--- src/rtl/flash_burst_reader.sv ---
// Burst master for the SPI flash read wrapper: fetches a run of bytes through the byte-wide
// valid/ready read port and streams them out as little-endian 32-bit words.
module flash_burst_reader #(
   parameter int ADDR_W = 24,
   parameter int LEN_W  = 16
) (
   input  logic              clk_i,
   input  logic              rst_i,
   input  logic              start_i,
   input  logic [ADDR_W-1:0] base_addr_i,
   input  logic [LEN_W-1:0]  len_i,
   output logic              busy_o,
   output logic              done_o,
   output logic              mem_valid_o,
   input  logic              mem_ready_i,
   output logic [ADDR_W-1:0] mem_addr_o,
   input  logic [7:0]        mem_rdata_i,
   output logic              out_valid_o,
   input  logic              out_ready_i,
   output logic [31:0]       out_data_o,
   output logic [3:0]        out_keep_o,
   output logic              out_last_o
);

   typedef enum logic [2:0] {
      S_IDLE,
      S_REQ,
      S_GAP,
      S_PUSH,
      S_DONE
   } state_t;

   state_t state_q, state_d;

   logic [ADDR_W-1:0] addr_q;
   logic [LEN_W-1:0]  rem_q;
   logic [2:0]        byte_cnt_q;
   logic [31:0]       data_q;
   logic [3:0]        keep_q;
   logic              last_q;

   logic take_start;
   logic take_byte;
   logic take_word;

   // NOTE: every signal written here gets a default first, so no path leaves it unassigned
   // and no latch is inferred.
   always_comb begin
      state_d    = state_q;
      take_start = 1'b0;
      take_byte  = 1'b0;
      take_word  = 1'b0;
      case (state_q)
         S_IDLE: begin
            if (start_i) begin
               if (len_i != '0) begin
                  take_start = 1'b1;
                  state_d    = S_REQ;
               end else begin
                  state_d = S_DONE;
               end
            end
         end
         S_REQ: begin
            if (mem_ready_i) begin
               take_byte = 1'b1;
               state_d   = S_GAP;
            end
         end
         // One idle cycle so the wrapper always sees valid drop between reads.
         S_GAP: begin
            if (byte_cnt_q == 3'd4 || rem_q == '0) begin
               state_d = S_PUSH;
            end else begin
               state_d = S_REQ;
            end
         end
         S_PUSH: begin
            if (out_ready_i) begin
               take_word = 1'b1;
               state_d   = (rem_q == '0) ? S_DONE : S_REQ;
            end
         end
         S_DONE:  state_d = S_IDLE;
         default: state_d = S_IDLE;
      endcase
   end

   // NOTE: sequential state uses non-blocking assignments only, so every register samples
   // pre-edge values regardless of statement order.
   always_ff @(posedge clk_i) begin
      if (rst_i) begin
         state_q     <= S_IDLE;
         busy_o      <= 1'b0;
         done_o      <= 1'b0;
         mem_valid_o <= 1'b0;
         out_valid_o <= 1'b0;
         addr_q      <= '0;
         rem_q       <= '0;
         byte_cnt_q  <= '0;
         data_q      <= '0;
         keep_q      <= '0;
         last_q      <= 1'b0;
      end else begin
         state_q     <= state_d;
         busy_o      <= (state_d == S_REQ) || (state_d == S_GAP) || (state_d == S_PUSH);
         done_o      <= (state_d == S_DONE);
         mem_valid_o <= (state_d == S_REQ);
         out_valid_o <= (state_d == S_PUSH);

         if (take_start) begin
            addr_q     <= base_addr_i;
            rem_q      <= len_i;
            byte_cnt_q <= '0;
            data_q     <= '0;
            keep_q     <= '0;
            last_q     <= 1'b0;
         end

         // Lanes fill in order, so keep_q always equals (1 << byte_cnt) - 1.
         if (take_byte) begin
            data_q[{byte_cnt_q[1:0], 3'b000} +: 8] <= mem_rdata_i;
            keep_q[byte_cnt_q[1:0]]                <= 1'b1;
            byte_cnt_q                             <= byte_cnt_q + 3'd1;
            addr_q                                 <= addr_q + ADDR_W'(1);
            rem_q                                  <= rem_q - LEN_W'(1);
         end

         if (state_q == S_GAP) begin
            last_q <= (rem_q == '0);
         end

         if (take_word) begin
            byte_cnt_q <= '0;
            data_q     <= '0;
            keep_q     <= '0;
            last_q     <= 1'b0;
         end
      end
   end

   assign mem_addr_o = addr_q;
   assign out_data_o = data_q;
   assign out_keep_o = keep_q;
   assign out_last_o = last_q;

endmodule

--- config.mk ---
export PLATFORM = asap7
export DESIGN_NAME = flash_burst_reader
export DESIGN_NICKNAME = d
export VERILOG_FILES = /design/src/rtl/flash_burst_reader.sv
export SDC_FILE = /design/constraint.sdc
export NUM_CORES = 1
export LEC_CHECK = 0
export ABC_AREA = 0
export BUFFER_PORTS_ARGS = -buffer_cell BUFx2_ASAP7_75t_R
export CAP_MARGIN = 20
export CORE_MARGIN = 0.75
export CORE_UTILIZATION = 50
export CORNER = TC
export CTS_BUF_LIST = BUFx4_ASAP7_75t_R BUFx8_ASAP7_75t_R
export DETAILED_ROUTE_END_ITERATION = 8
export PLACE_DENSITY = 0.87
export SKIP_LAST_GASP = 1
export SYNTH_ARGS = -nofsm -noshare
export SYNTH_HDL_FRONTEND = slang
export SYNTH_SLANG_ARGS = --single-unit
--- constraint.sdc ---
# times in ps, capacitances in fF
create_clock -name clk_i -period 528 [get_ports clk_i]
set_input_delay 105.6 -clock clk_i [delete_from_list [all_inputs] [get_ports clk_i]]
set_output_delay 105.6 -clock clk_i [all_outputs]
set_load 5 [all_outputs]
# After elaboration in Yosys (flattened, before gate mapping)
# Index checks and enable logic that the tools add are counted.
[word_totals]
ff_bits = 87
word_cells = 69
out_inout_bits = 65
input_bits = 53
[classes]
n_eq_ne = 8
bitwise = 1
n_lt_le_gt_ge = 2
n_reduce_logical = 10
n_mux = 31
add_sub_neg = 4
shifts = 2
[op_table]
columns = ["operator", "n"]
rows = [
  ["$mux W32", 3],
  ["$mux W24", 2],
  ["$bwmux W32", 1],
  ["$mux W16", 2],
  ["$shift A8 B7 Y32 const A", 1],
  ["$shiftx A8 B7 Y32", 1],
  ["$add A24 B1 Y24 const B", 1],
  ["$mux W3", 7],
  ["$logic_not A16 Y1", 1],
  ["$reduce_bool A16 Y1", 1],
  ["$sub A16 B1 Y16 const B", 1],
  ["$eq A3 B2 Y1 const B", 4],
  ["$mux W4", 3],
  ["$pmux W3 S4", 1],
  ["$mux W1", 10],
  ["$neg A5 Y7", 1],
  ["$eq A3 B1 Y1 const B", 2],
  ["$eq A3 B3 Y1 const B", 2],
  ["$or A4 B4 Y4", 1],
  ["$reduce_bool A2 Y1", 2],
  ["$add A3 B1 Y3 const B", 1],
  ["$logic_not A3 Y1", 1],
  ["$logic_or A1 B1 Y1", 3],
  ["$lt A2 B3 Y1 const B", 1],
  ["5 further kinds", 5],
]

# Longest topological paths before layout
# Gate-level depths: netlist of the first run.
[logic_depth]
word_depth = 8
mapped_depth = 8
mapped_depth_nobuf = 5

# Least setup slack after synthesis of the first run
# Ideal clock, no wire load.
[synth_timing]
kind = "input port to flip-flop"
startpoint = "input port len_i[11]"
endpoint = "register data_q[22], in the netlist out_data_o[22]"
cell_stages = 7
setup_time_ps = 21.5
n_path_buf = 2
slack_ps = 177.5
arrival_ps = 329.0
required_ps = 506.5
cell_sequence = "OR4x1 -> OR5x2 -> OA21x2 -> BUFx6f -> BUFx6f -> OR3x1 -> AOI21x1"
[synth_between]
elab_chain_len = 8
[synth_rtl]
columns = ["item", "line", "text"]
rows = [
  ["from (decl)", "11", "input logic [LEN_W-1:0] len_i,"],
  ["$reduce_bool A16 Y1 (*)", "56", "if (len_i != '0) begin"],
  ["$mux W1 (*)", "56", ""],
  ["$mux W1 (*)", "55", "if (start_i) begin"],
  ["$mux W1 (*)", "53", "case (state_q)"],
  ["$mux W32 (*)", "111", "if (take_start) begin"],
  ["$mux W32 (*)", "92", "if (rst_i) begin"],
  ["$bwmux W32", "122", "data_q[{byte_cnt_q[1:0], 3'b000} +: 8] <= mem_rdata_i;"],
  ["$mux W32 (*)", "121", "if (take_byte) begin"],
  ["to (signal, indexed assignment)", "122", ""],
  ["to (decl)", "38", "logic [31:0] data_q;"],
]
# Every way passes the cells marked *; elsewhere a longest branch is shown, timed or not. The select of a mux whose other input is x is not followed.
# A chain may end at the register's enable or synchronous reset.

# Worst setup path after layout of the first run
[layout_timing]
startpoint = "input port len_i[15]"
endpoint = "register addr_q[9], in the netlist mem_addr_o[9]"
[layout_between]
elab_chain_len = 5
[layout_rtl]
columns = ["item", "line", "text"]
rows = [
  ["$reduce_bool A16 Y1", "56", ""],
  ["$mux W1", "56", ""],
  ["$mux W1", "55", ""],
  ["$mux W1", "53", ""],
  ["$reduce_bool A2 Y1 (no line)", "--", ""],
  ["to (signal assigned)", "112", "addr_q <= base_addr_i;"],
  ["to (signal assigned)", "125", "addr_q <= addr_q + ADDR_W'(1);"],
  ["to (decl)", "35", "logic [ADDR_W-1:0] addr_q;"],
]
# No other way between the ends.

==> results of run 1 <==
[cell usage after synthesis, types with 3 or more instances]
library cell	n	area share, %
OA211x2	10	1.6
OR3x1	57	7.0
OA31x2	7	2.2
AO21x1	23	2.8
BUFx2	36	3.7
AO22x2	4	0.82
AND3x1	27	3.3
NOR2x1	24	3.0
AO221x1	4	0.82
OAI21x1	3	0.49
INVx1	82	5.0
OR2x2	4	0.49
NAND2x1	41	5.0
AO32x1	11	1.8
OA21x2	22	3.2
AO22x1	7	1.3
AND2x2	27	3.3
DFFHQNx1	86	35
OR4x1	12	1.7
AOI21x1	52	8.5
AND5x1	4	0.66
OR5x1	4	0.66
AND4x1	17	2.4
AOI211x1	4	0.98
BUFx6f	3	0.62
[state kept, by name, indices dropped and copies added (netlist names)]
signal / cells
state_q: 2
busy_o: 1
out_data_o: 32
done_o: 1
out_keep_o: 4
byte_cnt_q: 3
rem_q: 16
out_valid_o: 1
out_last_o: 1
mem_addr_o: 24
mem_valid_o: 1
[logic make-up (layout without fill, tap and decap cells)]
| group | count (synthesis) | count (layout) |
|---|---|---|
| XOR/XNOR | 2 | 2 |
| AO/OA/AOI/OAI | 153 | 153 |
| buffers and inverters | 124 | 222 |
| flip-flops | 86 | 86 |
| AND/OR/NAND/NOR | 220 | 220 |
[cells in the final DEF, fill, tap and decap left out, types with 2 or more instances in the layout]
cell and count:
AO21x1 22, AND3x1 27, AO22x2 4, XNOR2x2 2
BUFx4 10, AO22x1 7, NOR3x1 2, DFFHQNx1 86
OAI21x1 3, INVx1 82, OA21x2 22, BUFx8 2
AOI21x1 52, AOI211x1 4, OR3x1 57, AO31x2 2
BUFx3 7, AND2x2 27, AND5x1 4, OR4x1 12
AOI22x1 2, AO221x1 4, AND4x1 17, OA211x2 10
OR2x2 4, NAND2x1 41, NOR2x1 24, OAI22x1 2
AO32x1 11, OR5x1 4, OA31x2 7, BUFx2 117
[critical path, cell delays in order]
cell and delay, ps:
BUFx2 16, OR4x1 37, OR5x1 70, OA21x2 73, BUFx3 51, AO221x1 34, OA211x2 35
[layer usage]
| metal | vias to the layer above | track usage [%] | wire length [um] |
|---|---|---|---|
| M3 | 425 | 19.84 | 727 |
| M1 | 2213 | - | - |
| M4 | 104 | 3.609 | 172 |
| M7 | - | 0 | 0 |
| M5 | 0 | 4.366 | 83 |
| M6 | 0 | 0 | 0 |
| M2 | 2949 | 22.62 | 535 |
[layout make-up]
class	count	share of cell area, %
multi-input combinational	375	48.06
sequential	86	30.97
timing repair buffer	125	11.47
inverter	82	4.429
tap	86	3.097
clock buffer	12	1.692
clock inverter	3	0.2881
[where the power goes]
group | internal (mW) | switching [mW]
Combinational | 0.0420 | 0.0587
Sequential | 0.206 | 0.0103
Clock | 0.0491 | 0.0651
Total | 0.297 | 0.134
[metrics by stage]
stage / total power [mW] / worst slack, ps
floorplan: 0.3048 / 177.5
global placement: 0.3223 / 101.5
detailed placement: 0.3239 / 98.23
CTS: 0.4307 / 164.9
global route: 0.4411 / 157.0
finish: 0.4311 / 159.7
[worst paths after layout]
| check | from | endpoint | slack (ps) | depth (start not counted) |
|---|---|---|---|---|
| worst max-delay path | len_i[15] | mem_addr_o[9]$_SDFFE_PP0P_ | 160 | 7 |
| worst min-delay path | base_addr_i[12] | mem_addr_o[12]$_SDFFE_PP0P_ | 63 | 3 |
| worst max register to register | done_o$_SDFF_PP0_ | rem_q[8]$_SDFFE_PP0P_ | 180 | 6 |
| worst min register to register | out_last_o$_SDFFE_PP0P_ | out_last_o$_SDFFE_PP0P_ | 65 | 2 |
==> flow_summary.toml, run 1 <==
[status]
run_status = "finished clean"

[drt]
viasPerCell = 7.401
drt_iter0_markers = 106
vias = 5691
antenna_violating_nets_post_route = 0
wl_mm = 1.518
number_of_remaining_drc_errors = 0
pre_antenna_drt_iters = 4
route.detailed.wl_per_inst_um = 1.974

[placed_design]
post-place-cells = 754
port_buffers = 117
routabilityCongestion = 0.6285
hpwlAfterDp_mm = 1.127
place_area_um2 = 79.37

[layout]
post-route-util_pct = 58.71
insertedDiodeCount = 0
finish.cell_count_without_fillers = 769
drive_above_1_share_pct = 32.21
final_cell_area_excluding_filler_cells_um2 = 80.98
multi_input_combinational_cell_area_um2 = 38.91
nNetsFinal = 732
layout.filler_cells = 697
area.sequential_um2 = 25.08
layout-area-overhead-vs-synth_pct = 13.95

[synth]
synthArstFlopShare_pct = 0
synth_simple_gate_area_share_pct = 28.27
distinct_cell_type_count_of_the_synthesized_netlist = 33
postSynthAreaPerCell_um2 = 0.1215
synth.net_count = 638
main_combinational_cell_family_by_area_after_synthesis = "simple AND/OR/NAND/NOR gates"
yosys_most_used_dff = "DFFHQNx1"
syn-cell-area_um2 = 71.06
synth_seq_cells = 86
synth.yosys.seq_area_share_pct = 35.29
synth_xor_area_share_pct = 0.4514
synth_warnings = 1
syn_inst = 585
synth-adder-area-share_pct = 0
area_fraction_in_compound_gates_after_synthesis_pct = 26.02

[timing]
timing.clock.skew_ps = 4.385
worst_slew_margin_rel_pct = 35.66
grt_setup_unrepaired = "false"
timing_max_transition_violations_final = 0
fmax_mhz = 2715
final-setup-viol-count = 0
finalHoldViolations = 0
sum_of_negative_setup_slack_ps = 0
hold_ws_ps = 62.59
final_min_period_over_clock_period_pct = 69.76
min_period_ps = 368.3
transition_at_the_pin_with_the_smallest_max_transition_slack_ps = 205.9

[floorplanning]
die-height_um = 13.42
die_w_um = 13.42
core_area_um2 = 137.9
initial_core_util_pct = 51.52
io_pins = 118
rows = 43
overall_die_area_um2 = 180.1

[cts]
cts_tree = "built"
clk_path_buf_depth = 2
clk-insertion-delay-late_ps = 65
htree_num_levels = 3
numCtsBuffers = 9
number_of_hold_repair_buffers_added_at_the_cts_stage = 0
cts_repair_resize_count = 0
clk_root_buffer_cell = "BUFx4"
clkSinkCount = 86
cts_setup_buffers = 0
clkSlewWorstSetupHoldPaths_ps = 25

[worst_hold_path]
hp-class = "in -> reg"

[global_routing]
maximum_number_of_pins_on_one_net_before_global_route_repair = 40
number_of_global_route_vias_before_repair = 5347
overall_global_routing_usage_pct = 10.27
grt_first_pass_wirelength_mm = 2.404
grt_overflow = 0

[worst_setup_path]
crit_fanout = 31
worst_setup_path_start_kind = "input pin"
critical_path_class = "in -> reg"
critical_path_required_ps = 586
arrival_time_at_the_worst_endpoint_ps = 427
cp-end-kind = "flop"

[power]
p_per_area_nw_per_um2 = 5324
static-leakage-power_nw = 71.35
power.ir.vdd_worst_uv = 1744

[job]
cap_viol_max_count = 0
Note: power is estimated with default switching activity, not from simulation.
==> run 2, diff against run 1 <==
PLACE_DENSITY = 0.9   (was 0.87)
clock period = 300 ps   (was 528 ps; I/O delays follow)
==> run 2 against run 1 <==
- power increased by 82%
- clock-buffer cell count decreased by 2
- worst setup slack got worse by 150 ps
- design area increased by 4.6%
- clock power increased by 88%
- clock skew increased by 0.59 ps
- largest power group unchanged
==> flow_summary.toml, run 2 (synthesis gave the netlist of run 1 again) <==
[layout]
post-route-util_pct = 61.38
layout-area-overhead-vs-synth_pct = 19.14
multi_input_combinational_cell_area_um2 = 38.91
nNetsFinal = 762
layout_commonest_cell = "BUFx2"
layout_common_cells = "117 x BUFx2, 86 x DFFHQNx1, 82 x INVx1"
largest_register_ffs = 32
layout.filler_cells = 653
drive_above_1_share_pct = 35.15
insertedDiodeCount = 0
area.sequential_um2 = 25.08
final_cell_area_excluding_filler_cells_um2 = 84.67

[power]
p_per_area_nw_per_um2 = 9254
fin_total_pwr_uw = 783.5
static-leakage-power_nw = 77.95
power.ir.vdd_worst_uv = 3421

[drt]
detailroute.wirelength.m4_um = 181
wl_mm = 1.555
antenna_violating_nets_post_route = 0
vias = 5822
m2_wire_length_um = 533
number_of_remaining_drc_errors = 0
route.detailed.wl_per_inst_um = 1.944
viasPerCell = 7.278
highest_layer = "M5"
route.m3.wl_um = 769
pre_antenna_drt_iters = 4
drt_iter0_markers = 188

[timing]
transition_at_the_pin_with_the_smallest_max_transition_slack_ps = 81.73
final_min_period_over_clock_period_pct = 97.22
timing.clock.skew_ps = 4.977
fmax_mhz = 3429
setup_slack_ps = 8.333
final-setup-viol-count = 0
grt_setup_unrepaired = "false"
timing_max_transition_violations_final = 0
hold_ws_ps = 11.78
min_period_ps = 291.7
worst_slew_margin_rel_pct = 74.46
finalHoldViolations = 0

[worst_setup_path]
cp-end-kind = "flop"
crit_fanout = 15
critical_path_class = "reg -> reg"
worst_setup_path_start_kind = "flop"
number_of_cells_on_the_worst_reg_to_reg_path = 6
critical_path_required_ps = 355
arrival_time_at_the_worst_endpoint_ps = 347

[floorplanning]
die-height_um = 13.42
core_area_um2 = 137.9
io_pins = 118
overall_die_area_um2 = 180.1
initial_core_util_pct = 51.52
rows = 43
die_w_um = 13.42

[global_routing]
overall_global_routing_usage_pct = 10.67
grt_first_pass_wirelength_mm = 2.502
grt_overflow = 0
number_of_global_route_vias_before_repair = 5467
maximum_number_of_pins_on_one_net_before_global_route_repair = 32

[placed_design]
hpwlAfterDp_mm = 1.183
routabilityCongestion = 0.5768
place_area_um2 = 82.70
port_buffers = 117
pre_cts_slack_ps = -18.21

[cts]
cts_tree = "built"
cts_setup_buffers = 0
cts_repair_resize_count = 0
numCtsBuffers = 9
clk_root_buffer_cell = "BUFx4"
clk-insertion-delay-late_ps = 66
clk_path_buf_depth = 2
clkSinkCount = 86
htree_num_levels = 3
number_of_hold_repair_buffers_added_at_the_cts_stage = 0
clkSlewWorstSetupHoldPaths_ps = 30

[worst_hold_path]
hp-class = "in -> reg"
number_of_cells_on_the_worst_hold_path = 3

[status]
run_status = "finished clean"

[job]
cap_viol_max_count = 0
## run 2: where the power goes
group	switching (mW)	internal (mW)
Sequential	0.0165	0.362
Clock	0.135	0.0795
Combinational	0.108	0.0830
## run 2: layout make-up
class	count	share of cell area [%]
multi-input cells	375	45.96
flip-flops and latches	86	29.62
repair buffers	155	14.90
inverters	82	4.236
well taps	86	2.962
clock buffers	10	1.292
clock inverters	6	1.033
## run 2: critical path, stage by stage (launching register included)
cell	delay (ps)
DFFHQNx1	73
AND2x2	32
AND3x1	49
BUFx3	43
AND4x1	35
AO32x1	25
OA21x2	22
## run 2: per-layer routing
layer  up-vias  track usage [%]
M2        3027            23.82
M4          85            3.252
M7           -                0
M6           0                0
M5           0            3.852
M3         436            21.20
M1        2274                -
## run 2: worst paths after layout
check                                              start                          end  slack, ps
worst max register to register     state_q[1]$_SDFF_PP0_  mem_addr_o[22]$_SDFFE_PP0P_          8
worst min register to register  out_data_o[9]$_SDFF_PP0_     out_data_o[9]$_SDFF_PP0_         65
worst min-delay path                     base_addr_i[12]  mem_addr_o[12]$_SDFFE_PP0P_         12
worst max-delay path               state_q[1]$_SDFF_PP0_  mem_addr_o[22]$_SDFFE_PP0P_          8
## run 2: stage by stage
stage | setup TNS (ps) | instances
floorplan | 0 | 585
global placement | -589.3 | 784
detailed placement | -702.2 | 784
CTS | 0 | 800
global route | 0 | 800
finish | 0 | 800
==> run 3, diff against run 2 <==
ABC_AREA = 1   (was 0)
==> run 3 against run 2 <==
- first-iteration DRC count down 30%
- power is 1.8% higher
- via count decreased by 3.3%
- sequential power increased by 1%
- largest power group unchanged
- synthesized cell count increased by 8.9%
==> flow_summary.toml, run 3 <==
[timing]
hold_ws_ps = 13.22
final-setup-viol-count = 0
finalHoldViolations = 0
grt_setup_unrepaired = "false"
min_period_ps = 287.8
final_min_period_over_clock_period_pct = 95.92
timing.clock.skew_ps = 4.273
transition_at_the_pin_with_the_smallest_max_transition_slack_ps = 108.6
timing_max_transition_violations_final = 0
worst_slew_margin_rel_pct = 66.06
fmax_mhz = 3475
sum_of_negative_setup_slack_ps = 0

[cts]
clk-insertion-delay-late_ps = 66
clk_root_buffer_cell = "BUFx4"
cts_repair_resize_count = 0
cts_tree = "built"
clk_path_buf_depth = 2
htree_num_levels = 3
cts_setup_buffers = 0
clkSinkCount = 86
number_of_hold_repair_buffers_added_at_the_cts_stage = 0
numCtsBuffers = 9
clkSlewWorstSetupHoldPaths_ps = 27

[placed_design]
place_area_um2 = 85.64
port_buffers = 117
routabilityCongestion = 0.5709
hpwlAfterDp_mm = 1.161
post-place-cells = 840

[global_routing]
grt_overflow = 0
maximum_number_of_pins_on_one_net_before_global_route_repair = 43
number_of_global_route_vias_before_repair = 5397
grt_first_pass_wirelength_mm = 2.433
overall_global_routing_usage_pct = 9.796

[floorplanning]
io_pins = 118
die_w_um = 13.72
rows = 45
overall_die_area_um2 = 188.3
die-height_um = 13.72
core_area_um2 = 148.3
initial_core_util_pct = 50.37

[worst_setup_path]
worst_reg2reg_setup_slack_ps = 12
rr_endpoint = "mem_addr_o[0]$_SDFFE_PP0P_"
worst_setup_path_startpoint = "state_q[1]$_SDFF_PP0_"
cp-end-kind = "flop"
endpoint_of_the_most_critical_setup_path = "mem_addr_o[0]$_SDFFE_PP0P_"
number_of_cells_on_the_worst_reg_to_reg_path = 8
worst_path_most_repeated_cell = "NAND2x2"
slowest_delay_ps = 68
arrival_time_at_the_worst_endpoint_ps = 352
critical_path.cell_chain = "NAND2x2 -> NOR2x2 -> NAND2x2 -> BUFx3 -> NOR2x1 -> AO21x1 -> AND2x2 -> OA21x2"
critical_path_class = "reg -> reg"
crit_fanout = 21
worst_reg2reg_path_startpoint = "state_q[1]$_SDFF_PP0_"
crit_path_top_delay_cell = "DFFHQNx1"
critical_path_required_ps = 364
worst_setup_path_start_kind = "flop"

[synth]
synthArstFlopShare_pct = 0
netlist.area_leader.share_pct = 33.57
syn_inst = 637
synth_top_cell_by_area = "DFFHQNx1"
postSynthAreaPerCell_um2 = 0.1173
synthMostInstantiatedCell = "INVx1"
synth.cells.most_frequent = "114 x INVx1, 86 x DFFHQNx1, 64 x AOI21x1, 60 x NAND2x1, 54 x NOR2x1"
synth_warnings = 1
synth.net_count = 690
distinct_cell_type_count_of_the_synthesized_netlist = 31
syn-cell-area_um2 = 74.69
synth_seq_cells = 86
synth.area.top_cells = "DFFHQNx1 34%, AOI21x1 10%, NAND2x1 7.0%, INVx1 6.7%, NOR2x1 6.3%"
synth.yosys.seq_area_share_pct = 33.57
yosys_most_used_dff = "DFFHQNx1"

[layout]
finish.cell_count_without_fillers = 856
layout_common_cells = "117 x BUFx2, 114 x INVx1, 86 x DFFHQNx1"
final_cell_area_excluding_filler_cells_um2 = 87.12
drive_above_1_share_pct = 31.59
layout.filler_cells = 767
layout_commonest_cell = "BUFx2"
insertedDiodeCount = 0
layout-area-overhead-vs-synth_pct = 16.63
nNetsFinal = 814
largest_register_ffs = 32

[drt]
antenna_violating_nets_post_route = 0
wl_mm = 1.472
route.detailed.wl_per_inst_um = 1.720
viasPerCell = 6.575
pre_antenna_drt_iters = 4
vias = 5628
drt_iter0_markers = 132
number_of_remaining_drc_errors = 0

[power]
power.ir.vdd_worst_uv = 2785
p_per_area_nw_per_um2 = 9153
static-leakage-power_nw = 78.31

[worst_hold_path]
hp-class = "in -> reg"

[status]
run_status = "finished clean"

[job]
cap_viol_max_count = 0
## run 3: cell count changes after synthesis, moves of 13 or more
| cell | before | now |
|---|---|---|
| OR3x1 | 57 | 11 |
| AOI22x1 | 2 | 25 |
| AND3x1 | 27 | 40 |
| AND4x1 | 17 | 2 |
| BUFx2 | 36 | 16 |
| OAI21x1 | 3 | 20 |
| INVx1 | 82 | 114 |
| NOR2x1 | 24 | 54 |
| NAND2x1 | 41 | 60 |
## run 3: kinds of logic (layout without fill, tap and decap cells)
| logic type | after synthesis | after routing | share of synthesized area [%] |
|---|---|---|---|
| and+or+nand+nor | 226 | 226 | 28.44 |
| AOI/OAI and AO/OA | 177 | 177 | 27.00 |
| buffers and inverters | 146 | 275 | 10.56 |
| xor gates and xnor gates | 2 | 2 | 0.4294 |
| DFF | 86 | 86 | 33.57 |
## run 3: cell type report
cell class / instances / area [um^2] / share of cell area (%)
clock buffer: 10 / 1.021 / 1.172
sequential: 86 / 25.08 / 28.79
tap: 90 / 2.624 / 3.013
inverter: 118 / 5.234 / 6.008
clock inverter: 6 / 0.4520 / 0.5188
multi-input combinational: 405 / 41.73 / 47.90
timing repair buffer: 141 / 10.98 / 12.60
## run 3: routing by layer
metal  part of all wire (%)  vias to the layer above  global-route usage (%)  wire length [um]
M1                        -                     2294                       -                 -
M2                       38                     2953                   21.64               555
M3                       49                      319                   19.71               726
M4                       10                       62                   3.804               152
M5                      2.6                        0                   2.342                38
M6                        0                        0                       0                 0
M7                        0                        -                       0                 0
## run 3: report_power, final
group	switching, mW	total, mW	internal [mW]
logic	0.141	0.226	0.0844
clock network	0.121	0.189	0.0681
registers	0.0181	0.382	0.364
total	0.281	0.797	0.517
## run 3: worst max-delay path: cells and delay by family (launching register included)
family | cells | cell delay (ps)
AO/OA/AOI/OAI | 2 | 49
AND/OR/NAND/NOR | 5 | 115
flip-flops | 1 | 68
buffers and inverters | 1 | 46
## run 3: through the flow
stage / utilization [%] / setup WS (ps) / power [mW]
finish: 58.75 / 12.23 / 0.7974
global route: 58.75 / 3.318 / 0.8197
CTS: 58.75 / 14.26 / 0.7984
detailed placement: 57.76 / 18.02 / 0.6223
global placement: 57.76 / 23.04 / 0.6205
floorplan: - / 30.79 / 0.5755
## run 3: worst min path at each step
stage	slack [ps]	startpoint	cells past startpoint	endpoint
detailed placement	68	out_last_o$_SDFFE_PP0P_	2	out_last_o$_SDFFE_PP0P_
global placement	67	out_last_o$_SDFFE_PP0P_	2	out_last_o$_SDFFE_PP0P_
CTS	12	base_addr_i[6]	3	mem_addr_o[6]$_SDFFE_PP0P_
finish	13	base_addr_i[13]	3	mem_addr_o[13]$_SDFFE_PP0P_
floorplan	65	out_last_o$_SDFFE_PP0P_	2	out_last_o$_SDFFE_PP0P_
global route	9	base_addr_i[6]	3	mem_addr_o[6]$_SDFFE_PP0P_
